Note: the PDK is modified. The flow below ran on ASAP7 with modified .lib files, in which the cells' delays, pin capacitances and power were randomly rescaled. The results are therefore not those of the original ASAP7. The other PDK files (.lef, .gds, wire RC) are unchanged.

[config.mk]
export PLATFORM = asap7
export DESIGN_NAME = serial_bit_adder
export DESIGN_NICKNAME = d
export VERILOG_FILES = /design/src/rtl/serial_bit_adder_pkg.sv /design/src/rtl/serial_bit_adder_ha_cell.sv /design/src/rtl/serial_bit_adder.sv
export SDC_FILE = /design/constraint.sdc
export NUM_CORES = 1
export LEC_CHECK = 0
export ABC_AREA = 1
export BC_NLDM_LIB_FILES = /design/modified/asap7sc7p5t_AO_RVT_FF_nldm_211120.lib /design/modified/asap7sc7p5t_INVBUF_RVT_FF_nldm_220122.lib /design/modified/asap7sc7p5t_OA_RVT_FF_nldm_211120.lib /design/modified/asap7sc7p5t_SIMPLE_RVT_FF_nldm_211120.lib /design/modified/asap7sc7p5t_SEQ_RVT_FF_nldm_220123.lib
export BUFFER_PORTS_ARGS = -buffer_cell BUFx3_ASAP7_75t_R
export CORE_MARGIN = 2.5
export CORE_UTILIZATION = 58
export CORNER = BC
export DETAILED_ROUTE_END_ITERATION = 12
export PLACE_DENSITY = 0.8
export SLEW_MARGIN = 0
export SYNTH_ARGS = -nofsm -noshare
export SYNTH_HDL_FRONTEND = slang
export SYNTH_SLANG_ARGS = --single-unit
[constraint.sdc]
# times in ps, capacitances in fF
create_clock -name clk -period 220 [get_ports clk]
set_clock_uncertainty 20 [all_clocks]
set_input_delay 66 -clock clk [delete_from_list [all_inputs] [get_ports clk]]
set_output_delay 66 -clock clk [all_outputs]
set_load 1 [all_outputs]
[src/rtl/serial_bit_adder_pkg.sv]
// serial_bit_adder_pkg: shared FSM state encoding and width limit for the bit-serial adder
package serial_bit_adder_pkg;
  typedef enum logic [1:0] {
    IDLE  = 2'd0,
    SHIFT = 2'd1,
    DONE  = 2'd2
  } state_t;
  localparam int MIN_W = 2;
endpackage

[src/rtl/serial_bit_adder_ha_cell.sv]
// ha_cell: 1-bit half adder, sum and carry of two bits
module ha_cell (
  input  logic i_a,
  input  logic i_b,
  output logic o_s,
  output logic o_c
);
  assign o_s = i_a ^ i_b;
  assign o_c = i_a & i_b;
endmodule

[src/rtl/serial_bit_adder.sv]
// serial_bit_adder: W-bit adder processing one bit pair per cycle, LSB first
module serial_bit_adder
  import serial_bit_adder_pkg::*;
#(
  parameter int W = 8
) (
  input  logic         clk,
  input  logic         rst_n,
  input  logic         start,
  input  logic [W-1:0] a,
  input  logic [W-1:0] b,
  input  logic         cin,
  output logic         busy,
  output logic         done,
  output logic [W-1:0] sum,
  output logic         cout
);
  localparam int CW = $clog2(W);
  localparam logic [CW-1:0] LAST = CW'(W - 1);
  state_t        r_state;
  logic [W-1:0]  r_a;
  logic [W-1:0]  r_b;
  logic [W-1:1]  r_sum_sh;
  logic          r_carry;
  logic [CW-1:0] r_cnt;
  logic [W-1:0]  r_sum;
  logic          r_cout;
  logic          w_p;
  logic          w_g;
  logic          w_s;
  logic          w_pc;
  logic          w_c;
  logic [W-1:0]  w_sum_next;
  ha_cell u_ha0 (.i_a(r_a[0]), .i_b(r_b[0]),  .o_s(w_p), .o_c(w_g));
  ha_cell u_ha1 (.i_a(w_p),    .i_b(r_carry), .o_s(w_s), .o_c(w_pc));
  assign w_c = w_g | w_pc;
  // The lowest collected bit is always shifted out, so only W-1 bits are stored
  assign w_sum_next = {w_s, r_sum_sh};
  assign busy = r_state != IDLE;
  assign done = r_state == DONE;
  assign sum  = r_sum;
  assign cout = r_cout;
  // FSM: load operands, shift one bit per cycle, publish result on entry to DONE
  always_ff @(posedge clk or negedge rst_n)
    if (!rst_n) begin
      r_state  <= IDLE;
      r_a      <= '0;
      r_b      <= '0;
      r_sum_sh <= '0;
      r_carry  <= 1'b0;
      r_cnt    <= '0;
      r_sum    <= '0;
      r_cout   <= 1'b0;
    end else begin
      case (r_state)
        IDLE:
          if (start) begin
            r_a     <= a;
            r_b     <= b;
            r_carry <= cin;
            r_cnt   <= '0;
            r_state <= SHIFT;
          end
        SHIFT: begin
          r_carry  <= w_c;
          r_sum_sh <= w_sum_next[W-1:1];
          r_a      <= r_a >> 1;
          r_b      <= r_b >> 1;
          r_cnt    <= r_cnt + 1'b1;
          if (r_cnt == LAST) begin
            r_sum   <= w_sum_next;
            r_cout  <= w_c;
            r_state <= DONE;
          end
        end
        DONE:    r_state <= IDLE;
        default: r_state <= IDLE;
      endcase
    end
endmodule

[asap7_excerpts/config.mk]
# Excerpt of asap7/config.mk
# A value set with ?= is a default, which the design's own settings replace.
export DONT_USE_CELLS          = *x1p*_ASAP7* *xp*_ASAP7*
export DONT_USE_CELLS          += SDF* ICG*
export IO_PLACER_H             ?= M4
export IO_PLACER_V             ?= M5
export MIN_ROUTING_LAYER       ?= M2
export MIN_CLK_ROUTING_LAYER   ?= M4
export MAX_ROUTING_LAYER       ?= M7
[asap7_excerpts/tech.lef]
# Excerpt of asap7/lef/asap7_tech_1x_201209.lef
LAYER M2
  TYPE ROUTING ;
  DIRECTION HORIZONTAL ;
  WIDTH 0.018 ;
  PITCH 0.045 0.036 ;
END M2
LAYER M3
  TYPE ROUTING ;
  DIRECTION VERTICAL ;
  PITCH 0.036 ;
  WIDTH 0.018 ;
END M3
LAYER M4
  TYPE ROUTING ;
  DIRECTION HORIZONTAL ;
  PITCH 0.048 ;
  WIDTH 0.024 ;
END M4
LAYER M5
  TYPE ROUTING ;
  DIRECTION VERTICAL ;
  PITCH 0.048 ;
  WIDTH 0.024 ;
END M5
LAYER M6
  TYPE ROUTING ;
  DIRECTION HORIZONTAL ;
  PITCH 0.064 ;
  WIDTH 0.032 ;
END M6
LAYER M7
  TYPE ROUTING ;
  DIRECTION VERTICAL ;
  PITCH 0.064 ;
  WIDTH 0.032 ;
  TYPE ROUTING ;
  DIRECTION VERTICAL ;
END M7
# Excerpt of asap7/lef/asap7sc7p5t_28_R_1x_220121a.lef
SITE asap7sc7p5t
  CLASS CORE ;
  SIZE 0.054 BY 0.270 ;
END asap7sc7p5t
[asap7_excerpts/setRC.tcl]
# Excerpt of asap7/setRC.tcl
# Resistance in kohm and capacitance in fF, per um of wire. Final timing uses extracted values instead.
set_layer_rc -layer M2 -resistance 4.62311E-02 -capacitance 1.84542E-01
set_layer_rc -layer M3 -resistance 3.63251E-02 -capacitance 1.53955E-01
set_layer_rc -layer M4 -resistance 2.03083E-02 -capacitance 1.89434E-01
set_layer_rc -layer M5 -resistance 1.93005E-02 -capacitance 1.71593E-01
set_layer_rc -layer M6 -resistance 1.18619E-02 -capacitance 1.76146E-01
set_layer_rc -layer M7 -resistance 1.25311E-02 -capacitance 1.47030E-01
set_wire_rc -signal -resistance 3.23151E-02 -capacitance 1.73323E-01
set_wire_rc -clock -resistance 5.13971E-02 -capacitance 1.44549E-01
[asap7_excerpts/modified/cells.lib]
/* Modified .lib (not the original ASAP7 values) */
/* Excerpt of the modified library that the flow read. Cells: for some kinds of gate, the type with
   the most instances after synthesis of the first run. It also covers part of the worst setup path
   after layout of the first run. Delay tables are given for some arcs of that path, cut to the rows
   and columns near its slews and loads. Further tables are examples, with their first few index
   points only. All files have the units and conditions of the first. Everything else is left out.
   */
/* /design/modified/asap7sc7p5t_AO_RVT_FF_nldm_211120.lib (modified) */
library (asap7sc7p5t_AO_RVT_FF_nldm_211120) {
  delay_model : table_lookup;
  capacitive_load_unit (1,ff);
  leakage_power_unit : "1pW";
  time_unit : "1ps";
  voltage_unit : "1V";
  nom_voltage : 0.77;
  lu_table_template (delay_template_7x7_x1) {
    variable_1 : input_net_transition;
    variable_2 : total_output_net_capacitance;
  }
  power_lut_template (power_template_7x7_x1) {
    variable_1 : input_transition_time;
    variable_2 : total_output_net_capacitance;
  }
  cell (AOI21x1_ASAP7_75t_R) {
    area : 0.11664;
    leakage_power () {
      value : 50.8993;
    }
    pin (Y) {
      direction : output;
      function : "(!A1 * !B) + (!A2 * !B)";
      max_capacitance : 23.04;
      timing () {
        related_pin : "A1";
        timing_sense : negative_unate;
        timing_type : combinational;
        cell_rise (delay_template_7x7_x1) {
          index_1 ("5, 10");
          index_2 ("0.36, 0.72");
          values ( \
            "4.11802, 4.83302", \
            "4.76676, 5.56162" \
          );
        }
      }
      internal_power () {
        related_pin : "B";
        when : "(!A1 * !A2)";
        rise_power (power_template_7x7_x1) {
          index_1 ("5, 10, 20");
          index_2 ("0.36, 0.72");
          values ( \
            "0.383264, 0.388907", \
            "0.376814, 0.379945", \
            "0.381823, 0.382943" \
          );
        }
      }
    }
    pin (A1) {
      direction : input;
      capacitance : 1.47535;
    }
    pin (A2) {
      direction : input;
      capacitance : 1.29683;
    }
    pin (B) {
      direction : input;
      capacitance : 1.47753;
    }
  }
}
/* /design/modified/asap7sc7p5t_INVBUF_RVT_FF_nldm_220122.lib (modified) */
library (asap7sc7p5t_INVBUF_RVT_FF_nldm_211120) {
  lu_table_template (delay_template_7x7_x1) {
    variable_1 : input_net_transition;
    variable_2 : total_output_net_capacitance;
  }
  power_lut_template (power_template_7x7_x1) {
    variable_1 : input_transition_time;
    variable_2 : total_output_net_capacitance;
  }
  cell (BUFx2_ASAP7_75t_R) {
    area : 0.0729;
    leakage_power () {
      value : 116.551;
    }
    pin (Y) {
      direction : output;
      function : "A";
      max_capacitance : 92.16;
    }
    pin (A) {
      direction : input;
      capacitance : 0.715532;
    }
  }
  cell (BUFx3_ASAP7_75t_R) {
    area : 0.08748;
    pin (Y) {
      direction : output;
      function : "A";
      max_capacitance : 92.16;
      timing () {
        related_pin : "A";
        timing_sense : positive_unate;
        timing_type : combinational;
        cell_rise (delay_template_7x7_x1) {
          index_1 ("5, 10");
          index_2 ("1.44, 2.88, 5.76");
          values ( \
            "10.0912, 11.5455, 14.0666", \
            "11.4212, 12.8565, 15.368" \
          );
        }
      }
    }
    pin (A) {
      direction : input;
      capacitance : 0.859956;
    }
  }
  cell (INVx1_ASAP7_75t_R) {
    area : 0.04374;
    leakage_power () {
      value : 36.5301;
    }
    pin (Y) {
      direction : output;
      function : "!A";
      max_capacitance : 46.08;
      internal_power () {
        related_pin : "A";
        rise_power (power_template_7x7_x1) {
          index_1 ("5, 10, 20");
          index_2 ("0.72, 1.44");
          values ( \
            "0.138941, 0.143097", \
            "0.133777, 0.136278", \
            "0.135581, 0.136558" \
          );
        }
      }
    }
    pin (A) {
      direction : input;
      capacitance : 0.772599;
    }
  }
  cell (INVx2_ASAP7_75t_R) {
    area : 0.05832;
    pin (Y) {
      direction : output;
      function : "!A";
      max_capacitance : 92.16;
      timing () {
        related_pin : "A";
        timing_sense : negative_unate;
        timing_type : combinational;
        cell_rise (delay_template_7x7_x1) {
          index_1 ("40, 80");
          index_2 ("1.44, 2.88");
          values ( \
            "9.22152, 12.5589", \
            "12.3837, 16.9379" \
          );
        }
      }
    }
    pin (A) {
      direction : input;
      capacitance : 1.49211;
    }
  }
}
/* /design/modified/asap7sc7p5t_SIMPLE_RVT_FF_nldm_211120.lib (modified) */
library (asap7sc7p5t_SIMPLE_RVT_FF_nldm_250407) {
  lu_table_template (delay_template_7x7) {
    variable_1 : input_net_transition;
    variable_2 : total_output_net_capacitance;
  }
  cell (AND2x2_ASAP7_75t_R) {
    area : 0.08748;
    pin (Y) {
      direction : output;
      function : "(A * B)";
      max_capacitance : 92.16;
      timing () {
        related_pin : "A";
        timing_sense : positive_unate;
        timing_type : combinational;
        cell_rise (delay_template_7x7) {
          index_1 ("10, 20");
          index_2 ("1.44, 2.88");
          values ( \
            "11.1032, 12.8837", \
            "12.3431, 14.133" \
          );
        }
      }
    }
    pin (A) {
      direction : input;
      capacitance : 0.684288;
    }
    pin (B) {
      direction : input;
      capacitance : 0.698183;
    }
  }
  cell (AND3x1_ASAP7_75t_R) {
    area : 0.08748;
    cell_leakage_power : 80.6029;
    leakage_power () {
      value : 80.6029;
    }
    pin (Y) {
      direction : output;
      function : "(A * B * C)";
      max_capacitance : 46.08;
    }
    pin (A) {
      direction : input;
      capacitance : 0.79052;
    }
    pin (B) {
      direction : input;
      capacitance : 0.741061;
    }
    pin (C) {
      direction : input;
      capacitance : 0.780955;
    }
  }
  cell (FAx1_ASAP7_75t_R) {
    area : 0.20412;
    cell_leakage_power : 146.884;
    leakage_power () {
      value : 146.884;
    }
    pin (CON) {
      direction : output;
      function : "(!A * !B) + (!A * !CI) + (!B * !CI)";
      max_capacitance : 46.08;
      timing () {
        related_pin : "A";
        timing_sense : negative_unate;
        timing_type : combinational;
        cell_rise (delay_template_7x7) {
          index_1 ("5, 10, 20");
          index_2 ("0.72, 1.44, 2.88");
          values ( \
            "14.327, 18.1825, 25.8088", \
            "15.7084, 19.5769, 27.2257", \
            "18.2354, 22.1036, 29.7718" \
          );
        }
      }
    }
    pin (SN) {
      direction : output;
      function : "(A * B * !CI) + (A * !B * CI) + (!A * B * CI) + (!A * !B * !CI)";
      max_capacitance : 46.08;
    }
    pin (A) {
      direction : input;
      capacitance : 2.32934;
    }
    pin (B) {
      direction : input;
      capacitance : 2.55586;
    }
    pin (CI) {
      direction : input;
      capacitance : 1.88247;
    }
  }
  cell (NOR2x1_ASAP7_75t_R) {
    area : 0.08748;
    cell_leakage_power : 37.157;
    leakage_power () {
      value : 37.157;
    }
    pin (Y) {
      direction : output;
      function : "(!A * !B)";
      max_capacitance : 46.08;
      timing () {
        related_pin : "A";
        timing_sense : negative_unate;
        timing_type : combinational;
        cell_rise (delay_template_7x7) {
          index_1 ("5, 10");
          index_2 ("0.72, 1.44");
          values ( \
            "7.55087, 9.65316", \
            "8.90717, 11.0766" \
          );
        }
      }
    }
    pin (A) {
      direction : input;
      capacitance : 1.38359;
    }
    pin (B) {
      direction : input;
      capacitance : 1.40232;
    }
  }
  cell (TIEHIx1_ASAP7_75t_R) {
    area : 0.04374;
    cell_leakage_power : 0.631338;
    leakage_power () {
      value : 0.631338;
    }
    pin (H) {
      direction : output;
      function : "1";
    }
  }
  cell (XOR2x2_ASAP7_75t_R) {
    area : 0.16038;
    cell_leakage_power : 193.996;
    leakage_power () {
      value : 193.996;
    }
    pin (Y) {
      direction : output;
      function : "(A * !B) + (!A * B)";
      max_capacitance : 92.16;
      timing () {
        related_pin : "A";
        timing_sense : non_unate;
        timing_type : combinational;
        cell_rise (delay_template_7x7) {
          index_1 ("5, 10, 20");
          index_2 ("1.44, 2.88");
          values ( \
            "19.9503, 22.183", \
            "21.2175, 23.4539", \
            "23.4215, 25.6597" \
          );
        }
      }
    }
    pin (A) {
      direction : input;
      capacitance : 1.45391;
    }
    pin (B) {
      direction : input;
      capacitance : 1.57934;
    }
  }
}
/* /design/modified/asap7sc7p5t_SEQ_RVT_FF_nldm_220123.lib (modified) */
library (asap7sc7p5t_SEQ_RVT_FF_nldm_220123) {
  lu_table_template (delay_template_7x7) {
    variable_1 : input_net_transition;
    variable_2 : total_output_net_capacitance;
  }
  power_lut_template (passive_power_template_7x1) {
    variable_1 : input_transition_time;
  }
  cell (DFFASRHQNx1_ASAP7_75t_R) {
    area : 0.37908;
    leakage_power () {
      value : 263.126;
    }
    pin (QN) {
      direction : output;
      function : "IQN";
      max_capacitance : 46.08;
      timing () {
        related_pin : "CLK";
        timing_sense : non_unate;
        timing_type : rising_edge;
        cell_fall (delay_template_7x7) {
          index_1 ("10, 20, 40");
          index_2 ("5.76, 11.52");
          values ( \
            "56.1872, 71.2563", \
            "58.9081, 73.9746", \
            "62.9291, 78.0049" \
          );
        }
      }
    }
    pin (CLK) {
      direction : input;
      capacitance : 0.623908;
      internal_power () {
        when : "(!D * !RESETN * !SETN * !QN)";
        rise_power (passive_power_template_7x1) {
          index_1 ("5, 10, 20");
          values ( \
            "0.24753, 0.243948, 0.240479" \
          );
        }
      }
    }
    pin (D) {
      direction : input;
      capacitance : 0.773052;
    }
    pin (RESETN) {
      direction : input;
      capacitance : 0.995607;
    }
    pin (SETN) {
      direction : input;
      capacitance : 1.44393;
    }
    ff (IQN,IQNN) {
      clear : "!SETN";
      clocked_on : "CLK";
      next_state : "!D";
      preset : "!RESETN";
    }
  }
}
# results with the modified .lib
### Yosys cells after proc, flatten, opt, wreduce, memory -nomap -nowiden

Index checks and enable logic that the tools add are counted.

| cells by class | value |
|---|---|
| equal/unequal tests | 5 |
| add/sub/neg operators | 1 |
| bitwise logic cells | 5 |
| order comparisons | 0 |
| divide/modulo/power cells | 0 |
| $mul | 0 |
| mux-type cells | 11 |
| shift operators | 0 |
| reduce and logical (&&, ||, !) cells | 6 |

Operators with widths:

| operator | number |
|---|---|
| one-hot mux 8 bit (2 select lines) | 2 |
| two-way mux 8 bit | 2 |
| one-hot mux 3 bit (2 select lines) | 1 |
| AND reduction 2 bit | 3 |
| two-way mux 2 bit | 2 |
| inequality test 2 bit (second input constant) | 2 |
| one-hot mux 2 bit (2 select lines) | 1 |
| nonzero test 2 bit | 2 |
| adder 3 x 1 -> 3 bit (second input constant) | 1 |
| == test 3 bit (second input constant) | 1 |
| two-way mux 3 bit | 1 |
| bitwise AND 1 bit | 2 |
| == test 2 x 1 -> 1 bit (second input constant) | 1 |
| == test 2 bit (second input constant) | 1 |
| logical NOT 2 bit | 1 |
| one-hot mux 1 bit (2 select lines) | 1 |
| bitwise XOR 1 bit | 2 |
| two-way mux 1 bit | 1 |
| bitwise OR 1 bit | 1 |

| word-level totals | value |
|---|---|
| bits in latches | 0 |
| memories kept | 0 |
| RAM bits | 0 |
| logic and storage cells | 36 |
| bits in read-only memories | 0 |
| register bits | 38 |
| output and inout port bits | 11 |

### Logic depth before layout (Yosys ltp)

Gate-level depths: netlist of the first run.

| depth | value |
|---|---|
| depth after elaboration | 4 |
| mapped depth | 6 |
| mapped depth without buffers | 5 |

### Cells and area by module

A second synthesis of the first run with hierarchy kept.

| unflattened totals | value |
|---|---|
| cell total of the unflattened synthesis | 214 |
| area, all modules | 29.947 um2 |

By module, submodules not included:

| module | area each (um2) | cells each | instances | seq. area each (um2) |
|---|---|---|---|---|
| serial_bit_adder | 29.422 | 210 | 1 | 14.405 |
| ha_cell | 0.262 | 2 | 2 | 0.000 |

### Worst setup path before layout of the first run

Ideal clock, no wire load.

| timing path | value |
|---|---|
| kind | reg-to-output |
| start point | register r_state[1] |
| end point | output port busy |
| data required time | 134.0 ps |
| arrival time | 95.4 ps |
| cell stages (with the launch flop) | 5 |
| path buffers | 2 |
| slack | 38.6 ps |
| cell sequence | DFFASRHQNx1 -> BUFx6f -> BUFx2 -> AND2x2 -> INVx1 |

| between the ends | value |
|---|---|
| cells in the longest elaborated chain, start to end | 1 |

RTL lines:

| element | line | text |
|---|---|---|
| start, declared | serial_bit_adder.sv:20 | `state_t r_state;` |
| start signal, assigned | serial_bit_adder.sv:46 | `r_state <= IDLE;` |
| start signal, assigned | serial_bit_adder.sv:62 | `r_state <= SHIFT;` |
| start signal, assigned | serial_bit_adder.sv:73 | `r_state <= DONE;` |
| nonzero test 2 bit | serial_bit_adder.sv:39 | `assign busy = r_state != IDLE;` |
| end, declared | serial_bit_adder.sv:13 | `output logic busy,` |

No other way between the ends.

### Final worst setup path of the first run

| timing path | value |
|---|---|
| start point | register r_state[1] |
| end point | output port done |

| between the ends | value |
|---|---|
| cells in the longest elaborated chain, start to end | 1 |

RTL lines:

| element | line | text |
|---|---|---|
| == test 2 bit | serial_bit_adder.sv:40 | `assign done = r_state == DONE;` |
| end, declared | serial_bit_adder.sv:14 | `output logic done,` |

No other way between the ends.

### Cells and area after synthesis of the first run, for the excerpt's cell types

Cells by type:

| cell type | number | area (um2) |
|---|---|---|
| INVx1 | 55 | 2.406 |
| DFFASRHQNx1 | 38 | 14.405 |
| AOI21x1 | 36 | 4.199 |
| NOR2x1 | 18 | 1.575 |
| AND3x1 | 10 | 0.875 |
| BUFx2 | 6 | 0.437 |
| AND2x2 | 3 | 0.262 |
| INVx2 | 3 | 0.175 |
| FAx1 | 1 | 0.204 |
| XOR2x2 | 1 | 0.160 |
| BUFx3 | 1 | 0.087 |
| TIEHIx1 | 1 | 0.044 |
| types not in the excerpt (6) | 50 | 5.103 |
| total | 223 | 29.933 |

### Slew, load and delay along the final worst setup path of the first run

Extracted parasitics: loads include the wires, and delays are computed at the effective capacitance, not at the whole load.

| launch | value |
|---|---|
| kind | reg-to-output |
| launch clock arrival | 34.5 ps |

Arc by arc:

| cell type | arc | edge in and out | wire delay to the input (ps) | input transition (ps) | load (fF) | cell delay (ps) | arrival at the output (ps) |
|---|---|---|---|---|---|---|---|
| DFFASRHQNx1 | CLK->QN | rise->fall | 0.0 | 23.8 | 5.97 | 59.9 | 94.4 |
| INVx2 | A->Y | fall->rise | 0.9 | 41.5 | 2.37 | 11.5 | 106.7 |
| AND2x2 | A->Y | rise->rise | 0.1 | 14.1 | 0.94 | 11.0 | 117.8 |
| BUFx3 | A->Y | rise->rise | 0.1 | 5.4 | 1.34 | 10.0 | 127.9 |

| at the end point | value |
|---|---|
| arrival time | 128.1 ps |
| data required time | 134.0 ps |
| slack | 5.9 ps |

# results with the modified .lib
==> results of run 1 <==
## path summary, 6_finish.rpt
check / end / from / depth (start not counted) / slack [ps]
min in group clk: sum[6] / r_sum_sh[7] / 1 / 16
worst min register to register: sum[6] / r_sum_sh[7] / 1 / 16
worst min-delay path: sum[4] / rst_n / 1 / 13
worst max-delay path: done / r_state[1] / 3 / 6
max in group asynchronous: r_b[2] / rst_n / 1 / 137
worst max register to register: r_a[1] / r_state[0] / 5 / 47
## logic make-up after synthesis
group                    synth area share, %
adder cells (fa/ha/maj)               0.6819
AND/OR/NAND/NOR                        9.547
AO/OA/AOI/OAI                          27.28
other                                 0.1461
flip-flops                             48.12
buffers and inverters                  13.69
XOR/XNOR                              0.5358
## per-stage QoR
| step | cells | instance area [um^2] | hold slack, ps |
|---|---|---|---|
| final | 343 | 35.72 | 12.63 |
| after global routing | 343 | 35.72 | 14.70 |
| after CTS | 342 | 35.63 | 16.98 |
| after detailed placement | 334 | 34.79 | 16.40 |
| after global placement | 334 | 34.79 | 16.35 |
| after floorplan | 260 | 31.55 | 15.63 |
## flip-flops by register name, summed over array words and instances, names as in the netlist
| signal | count |
|---|---|
| cout | 1 |
| r_cnt | 3 |
| sum | 8 |
| r_sum_sh | 7 |
| r_a | 8 |
| r_carry | 1 |
| r_state | 2 |
| r_b | 8 |
## area by class of cell
cell class                      instances  area, um^2  share of cell area, %
Tap cell                               50       1.458                  4.082
Inverter                               58       2.581                  7.224
Clock buffer                            8      0.8456                  2.367
Tie cell                               38       1.662                  4.653
Timing Repair Buffer                   38       3.383                  9.469
Sequential cell                        38       14.41                  40.33
Multi-Input combinational cell        113       11.39                  31.88
## power by group through the flow
stage / Sequential (W) / Clock (W) / Combinational, W
after CTS: 0.000399 / 0.000174 / 0.000780
after floorplan: 0.000392 / 0 / 0.000696
final: 0.000397 / 0.000172 / 0.000781
after detailed placement: 0.000404 / 0 / 0.000778
after global placement: 0.000402 / 0 / 0.000770
after global routing: 0.000404 / 0.000182 / 0.000819
## layer usage
metal | up-vias | global-route usage, % | part of all wire [%]
M7 | - | 0 | 0
M6 | 0 | 0 | 0
M5 | 0 | 2.170 | 6.6
M4 | 22 | 2.101 | 12
M3 | 118 | 7.836 | 44
M2 | 1064 | 10.15 | 38
M1 | 784 | - | -
## cell usage in the layout (no fill, tap or decap), types with 3 or more instances in the layout
cell type    Yosys  layout
AND2x2           3       3
AND3x1          10      10
AO21x1          32      32
AO21x2          10      10
AOI21x1         36      36
BUFx2            6       6
BUFx3            1      37
DFFASRHQNx1     38      38
INVx1           55      55
INVx2            3       3
NOR2x1          18      18
TIEHIx1          1      38
## critical path: stages (launching register included)
cell	delay (ps)
DFFASRHQNx1	60
INVx2	11
AND2x2	11
BUFx3	10
## repair_timing
item	CTS	global route
setup endpoints to repair	0	1
setup buffers	0	1
resized for setup	0	0
endpoints found under the hold margin	0	0
==> run summary, run 1 <==
Prevailing post-synth register cell -> DFFASRHQNx1
Fmax -> 4.671 GHz
CTS Buf Count -> 5
FF+latch count, synth -> 38
Drt pass-1 iters -> 2
Cell leakage power -> 17.12 nW
FP Rows -> 25
Final hold violations -> 0
NetSw -> 0.0006121 W
GRT Residual Overflow -> 0
Min setup slack post-route -> 5.892 ps
DR WL M3 -> 234 um
Total power -> 0.001350 W
Hpwl dp -> 403.2 um
Core Util, Final -> 74.24%
Core ar. -> 48.11 um^2
# clock sinks -> 38
Critical Path RT -> 134 ps
Synth top area share -> 48.12%
Total I/O pin count -> 31
Clock H-tree levels -> 2
Max FO, Critical Path -> 5
Fillers -> 269
DRC viols -> 0
Largest net degree at the start of global routing -> 39
Tot GR Track Use -> 4.514%
CP Class -> reg -> out
Internal -> 0.0007381 W
Area contributors post-synth -> DFFASRHQNx1 48%, AOI21x1 14%, AO21x1 9.4%
Net Sw Frac -> 45.33%
Logic gate share of total power -> 57.9%
Worst slew pin tran -> 99.51 ps
Port buffer count -> 30
Netlist cell types -> 18
Reg power frac -> 29.4%
Clock slew at reported path FFs -> 24 ps
Maxcap violations -> 0
Status -> finished clean
M2 Wirelength -> 201 um
Peak VDD IR -> 7885 uV
Most numerous cell in the Yosys netlist -> INVx1
Post-synth top area cell -> DFFASRHQNx1
Worst slack at placement -> 43.05 ps
Fin nets -> 313
N_diodes -> 0
Fin Setup TNS -> 0 ps
Syn Inst Count -> 223
Via density -> 5.796
Hold buffers post-CTS -> 0
First-pass GRT wire length -> 870 um
Die height -> 12.18 um
Slew margin rel. -> 68.90%
Initial core utilization -> 62.21%
Startpoint Class -> flip-flop
GP Congestion -> 0.5261
CP endpoint kind -> output port
Die ar. -> 148.4 um^2
Top cells by count, synth -> 55 x INVx1, 38 x DFFASRHQNx1, 36 x AOI21x1
DRC violation total after the first TritonRoute iteration -> 48
Part of the power in the clock network -> 12.8%
Area added between synthesis and finish -> 19.34%
YS warnings -> 1
Clock buffer depth -> 2
Clock root cell -> BUFx2
Period utilization -> 97.32%
Critical path arrival -> 128 ps
M4 routed WL -> 63 um
Slew Viols, Final -> 0
Mean routed wirelength per cell -> 1.557 um
Final antenna-violating net count -> 0
Hold Path Class -> in -> async
Tmin final -> 214.1 ps
Asr flop ratio synth -> 100.0%
Cell Area, Synth -> 29.93 um^2
CTS tree -> done
Finish-stage setup viols -> 0
Unrepaired setup endpoints after global routing -> no
Clock Latency Late Sink -> 35 ps
Pwr dens -> 37800 nW/um^2
Via count -> 1988
Sequential fraction of the synthesis area -> 48.12%
Avg Synthesized Cell Area -> 0.1342 um^2
Vias in the first global route -> 1787
Die Wd -> 12.18 um
Fraction of layout cells with a size suffix above 1 -> 21.84%
Drt total wl -> 534 um
(Power assumes the default switching activity.)
==> run 2: changes to the inputs <==
--- a/config.mk
+++ b/config.mk
@@ -13,6 +13,8 @@
 export CORNER = BC
 export DETAILED_ROUTE_END_ITERATION = 12
 export PLACE_DENSITY = 0.8
+export RECOVER_POWER = 100
+export SETUP_SLACK_MARGIN = 50.0
 export SLEW_MARGIN = 0
 export SYNTH_ARGS = -nofsm -noshare
 export SYNTH_HDL_FRONTEND = slang
# results with the modified .lib
==> run summary, run 2 (same netlist as run 1, synthesis figures left out) <==
Min setup slack post-route -> 10.71 ps
Most common library cell in the layout ignoring fill and taps -> INVx1
Core Util, Final -> 81.55%
Drt pass-1 iters -> 3
Global routing usage on M3 -> 8.770%
GRT Residual Overflow -> 0
Clock H-tree levels -> 2
Net Sw Frac -> 44.88%
Hold Slack -> 14.25 ps
DRC violation total after the first TritonRoute iteration -> 38
Logic gate share of total power -> 59.5%
NetSw -> 0.0006951 W
Worst slew pin tran -> 130.5 ps
Max FO, Critical Path -> 4
Internal -> 0.0008536 W
CTS Buf Count -> 5
Slowest-stage cell, CP -> DFFASRHQNx1
Slew Viols, Final -> 0
Clock slew at reported path FFs -> 28 ps
Tot GR Track Use -> 4.666%
Part of the power in the clock network -> 13.7%
Worst path cell trace -> INVx2 -> AND2x2 -> BUFx3
CP Class -> reg -> out
Period utilization -> 95.13%
Delay of the slowest critical-path stage -> 56 ps
Unrepaired setup endpoints after global routing -> yes
Mean routed wirelength per cell -> 1.617 um
N_diodes -> 0
Pwr dens -> 39470 nW/um^2
Reg power frac -> 26.8%
FP Rows -> 25
Critical Path RT -> 134 ps
GRT M2 Usage -> 10.33%
Die Wd -> 12.18 um
Worst slack at placement -> 38.82 ps
Clock root cell -> BUFx2
# clock sinks -> 38
Gr busiest metal -> M2
Finish-stage setup viols -> 0
Fin nets -> 341
Area added between synthesis and finish -> 31.08%
First-pass GRT wire length -> 918 um
Final hold violations -> 0
Design area -> 39.23 um^2
Initial core utilization -> 62.21%
M2 Wirelength -> 222 um
Hpwl dp -> 379.3 um
Critical path arrival -> 123 ps
Fmax -> 4.778 GHz
Slew margin rel. -> 59.23%
M4 routed WL -> 63 um
Via density -> 5.650
Status -> finished clean
Port buffer count -> 30
Tmin final -> 209.3 ps
GP Congestion -> 0.5251
Fillers -> 226
Via count -> 2096
Core ar. -> 48.11 um^2
Clock buffer depth -> 2
CP endpoint kind -> output port
DRC viols -> 0
DR WL M3 -> 285 um
Drt total wl -> 600 um
Cell leakage power -> 21.26 nW
Startpoint Class -> flip-flop
Hold Path Class -> reg -> reg
Total I/O pin count -> 31
Maxcap violations -> 0
Clock Latency Late Sink -> 37 ps
Die height -> 12.18 um
Most frequent cells in the layout -> 55 x INVx1, 43 x BUFx3, 38 x DFFASRHQNx1, 38 x TIEHIx1, 36 x AOI21x1
GR Layer Usage M4 -> 1.941%
CTS tree -> done
Placed instance area -> 34.54 um^2
Final antenna-violating net count -> 0
Peak VDD IR -> 7953 uV
Vias in the first global route -> 1927
Fin Setup TNS -> 0 ps
Largest net degree at the start of global routing -> 39
Die ar. -> 148.4 um^2
Fraction of layout cells with a size suffix above 1 -> 33.02%
Register Area -> 14.41 um^2
Area of the multi-input gates -> 12.15 um^2
==> run 2: cell types whose count changed in the layout (fill, tap and decap cells not counted), sizes merged <==
| cell | previous run | this run |
|---|---|---|
| BUF | 46 | 74 |
==> run 2: stage by stage <==
| step | cells | total power, W |
|---|---|---|
| 5_1_grt | 371 | 0.001604 |
| 2_1_floorplan | 260 | 0.001094 |
| 6_report | 371 | 0.001549 |
| 3_5_place_dp | 331 | 0.001162 |
| 4_1_cts | 353 | 0.001445 |
| 3_3_place_gp | 331 | 0.001154 |
==> run 2: path summary, 6_finish.rpt <==
kind,cells after the start,endpoint,slack [ps],start
min in group asynchronous,1,r_a[1],28,rst_n
worst min register to register,1,sum[2],14,r_sum_sh[3]
max in group asynchronous,1,sum[4],124,rst_n
worst min-delay path,1,sum[2],14,r_sum_sh[3]
worst max-delay path,3,done,11,r_state[1]
worst max register to register,5,cout,21,r_state[1]
==> run 2: routing by layer <==
metal	up-vias	share of wire (%)
M3	121	48
M6	0	0
M4	22	11
M1	840	-
M2	1113	37
M5	0	4.8
M7	-	0
==> run 2: power by group through the flow <==
stage / clock [W] / sequential (W) / combinational (W)
2_1_floorplan: 0 / 0.000392 / 0.000702
3_3_place_gp: 0 / 0.000402 / 0.000752
3_5_place_dp: 0 / 0.000403 / 0.000760
4_1_cts: 0.000211 / 0.000394 / 0.000839
5_1_grt: 0.000221 / 0.000422 / 0.000962
6_report: 0.000213 / 0.000414 / 0.000921
==> run 2: worst max-delay path, delay by kind of cell (launching register included) <==
family        cells  cell delay [ps]
buf+inv           2               19
flops             1               56
simple gates      1               11
==> run 2: cell type report <==
| cell class | count | share of cell area, % |
|---|---|---|
| clock buffers | 8 | 2.787 |
| flip-flops and latches | 38 | 36.71 |
| inverters | 58 | 6.577 |
| repair buffers | 66 | 15.01 |
| tie cells | 38 | 4.236 |
| well taps | 50 | 3.716 |
| multi-input cells | 113 | 30.95 |
==> run 2: what timing repair did <==
item	CTS	global route
gates cloned	1	5
pin swaps	1	1
setup buffers	13	13
gates resized for setup	5	26
endpoints found under the setup margin	32	27
hold buffers	0	0
==> run 3: changes to the inputs <==
--- a/config.mk
+++ b/config.mk
@@ -9,10 +9,10 @@
 export BC_NLDM_LIB_FILES = /design/modified/asap7sc7p5t_AO_RVT_FF_nldm_211120.lib /design/modified/asap7sc7p5t_INVBUF_RVT_FF_nldm_220122.lib /design/modified/asap7sc7p5t_OA_RVT_FF_nldm_211120.lib /design/modified/asap7sc7p5t_SIMPLE_RVT_FF_nldm_211120.lib /design/modified/asap7sc7p5t_SEQ_RVT_FF_nldm_220123.lib
 export BUFFER_PORTS_ARGS = -buffer_cell BUFx3_ASAP7_75t_R
 export CORE_MARGIN = 2.5
-export CORE_UTILIZATION = 58
+export CORE_UTILIZATION = 50
 export CORNER = BC
 export DETAILED_ROUTE_END_ITERATION = 12
-export PLACE_DENSITY = 0.8
+export PLACE_DENSITY = 0.7
 export RECOVER_POWER = 100
 export SETUP_SLACK_MARGIN = 50.0
 export SLEW_MARGIN = 0
# results with the modified .lib
==> run summary, run 3 (same netlist as run 1, synthesis figures left out) <==
Status -> finished clean
Worst hold path startpoint -> r_sum_sh[3]
Clock H-tree levels -> 2
Max FO, Critical Path -> 4
Initial core utilization -> 53.55%
N_diodes -> 0
Slew margin rel. -> 56.67%
Drt pass-1 iters -> 2
DRC violation total after the first TritonRoute iteration -> 36
R2r startpoint -> r_state[0]
Fillers -> 338
Final hold violations -> 0
Die Wd -> 12.74 um
Via density -> 5.574
Fraction of layout cells with a size suffix above 1 -> 25.81%
DRC viols -> 0
Hold buffers post-CTS -> 0
Peak VDD IR -> 7718 uV
GP Congestion -> 0.5303
Clock root cell -> BUFx2
Reg2Reg Setup Slack -> 23 ps
GRT Residual Overflow -> 0
CTS tree -> done
Clock buffer depth -> 2
Most frequent cells in the layout -> 56 x INVx1, 38 x DFFASRHQNx1, 38 x TIEHIx1
Final antenna-violating net count -> 0
Area added between synthesis and finish -> 24.74%
Total I/O pin count -> 31
Core ar. -> 55.90 um^2
Via count -> 2029
Slew Viols, Final -> 0
Fin nets -> 331
Port buffer count -> 30
Cell leakage power -> 18.87 nW
Capturing point of the worst reg2reg path -> cout
# clock sinks -> 38
Tot GR Track Use -> 4.129%
CP endpoint kind -> output port
Vias in the first global route -> 1880
Clock Latency Late Sink -> 36 ps
Clock slew at reported path FFs -> 27 ps
Worst hold endpoint -> sum[2]
Period utilization -> 93.57%
R2R cell count -> 5
CTS Buf Count -> 5
Largest net degree at the start of global routing -> 39
FP Rows -> 27
Mean routed wirelength per cell -> 1.508 um
Hpwl dp -> 385.7 um
Critical Path RT -> 134 ps
Startpoint Class -> flip-flop
First-pass GRT wire length -> 884 um
Critical path arrival -> 120 ps
Die ar. -> 162.2 um^2
CP Class -> reg -> out
Hold Path Class -> reg -> reg
Finish-stage setup viols -> 0
Pwr dens -> 38480 nW/um^2
Total power -> 0.001437 W
Fmax -> 4.858 GHz
Drt total wl -> 549 um
Die height -> 12.74 um
Worst slew pin tran -> 138.7 ps
Maxcap violations -> 0
Tmin final -> 205.8 ps
Fin Setup TNS -> 0 ps
Hold Crit Depth -> 1
Most common library cell in the layout ignoring fill and taps -> INVx1
Unrepaired setup endpoints after global routing -> yes
==> run 3: cell count changes in the layout (fill, tap and decap cells not counted) <==
cell     before  now
BUFx10        1    0
BUFx12        1    2
BUFx12f       0    1
BUFx16f       1    0
BUFx2        22   21
BUFx3        43   36
BUFx6f        4    2
BUFx8         1    0
INVx1        55   56
INVx2         3    2
NOR2x1        4   18
NOR2x2       14    0
==> run 3: per-stage QoR <==
step	hold slack (ps)	instances	instance area, um^2	worst slack, ps	utilization [%]
after floorplan	15.63	260	31.76	50.21	-
after global placement	16.47	336	34.69	39.87	62.05
after global routing	16.33	364	37.34	7.406	66.80
final	14.09	364	37.34	14.15	66.80
after CTS	15.48	358	37.02	12.81	66.22
after detailed placement	16.88	336	34.69	39.63	62.05
==> run 3: repair_timing <==
action | CTS | global route
setup buffers | 15 | 3
cloned | 0 | 3
setup endpoints to repair | 33 | 29
pin swaps | 1 | 0
resized for setup | 4 | 14
==> run 3: worst max path at each step <==
stage	slack, ps	cells after the start	from	endpoint
after floorplan	50	4	r_state[1]	busy
after global placement	40	4	r_b[0]	r_sum_sh[7]
after detailed placement	40	6	start	r_a[0]
after CTS	13	3	r_state[1]	done
after global routing	7	3	r_state[1]	busy
final	14	3	r_state[1]	done
==> run 3: worst max-delay path: stages, from the launching register on <==
cell and delay [ps]:
DFFASRHQNx1 54, INVx2 9, AND2x2 11, BUFx3 10
==> run 3: layer usage <==
metal	routed length (um)	GRT usage (%)	part of all wire [%]
M4	50	2.114	9.1
M6	0	0	0
M3	269	8.135	49
M7	0	0	0
M2	209	8.579	38
M5	20	1.289	3.6
==> run 3: area by class of cell <==
cell class	instances	area, um^2	share of cell area [%]
Inverter	58	2.566	6.872
Timing Repair Buffer	56	4.972	13.32
Sequential cell	38	14.41	38.58
Tie cell	38	1.662	4.451
Clock buffer	7	0.8311	2.226
Multi-Input combinational cell	113	11.33	30.34
Tap cell	54	1.575	4.217
==> run 3: where the power goes <==
part	switching, W	internal (W)
clock network	0.0000992	0.0000793
registers	0.0000899	0.000304
logic	0.000445	0.000419
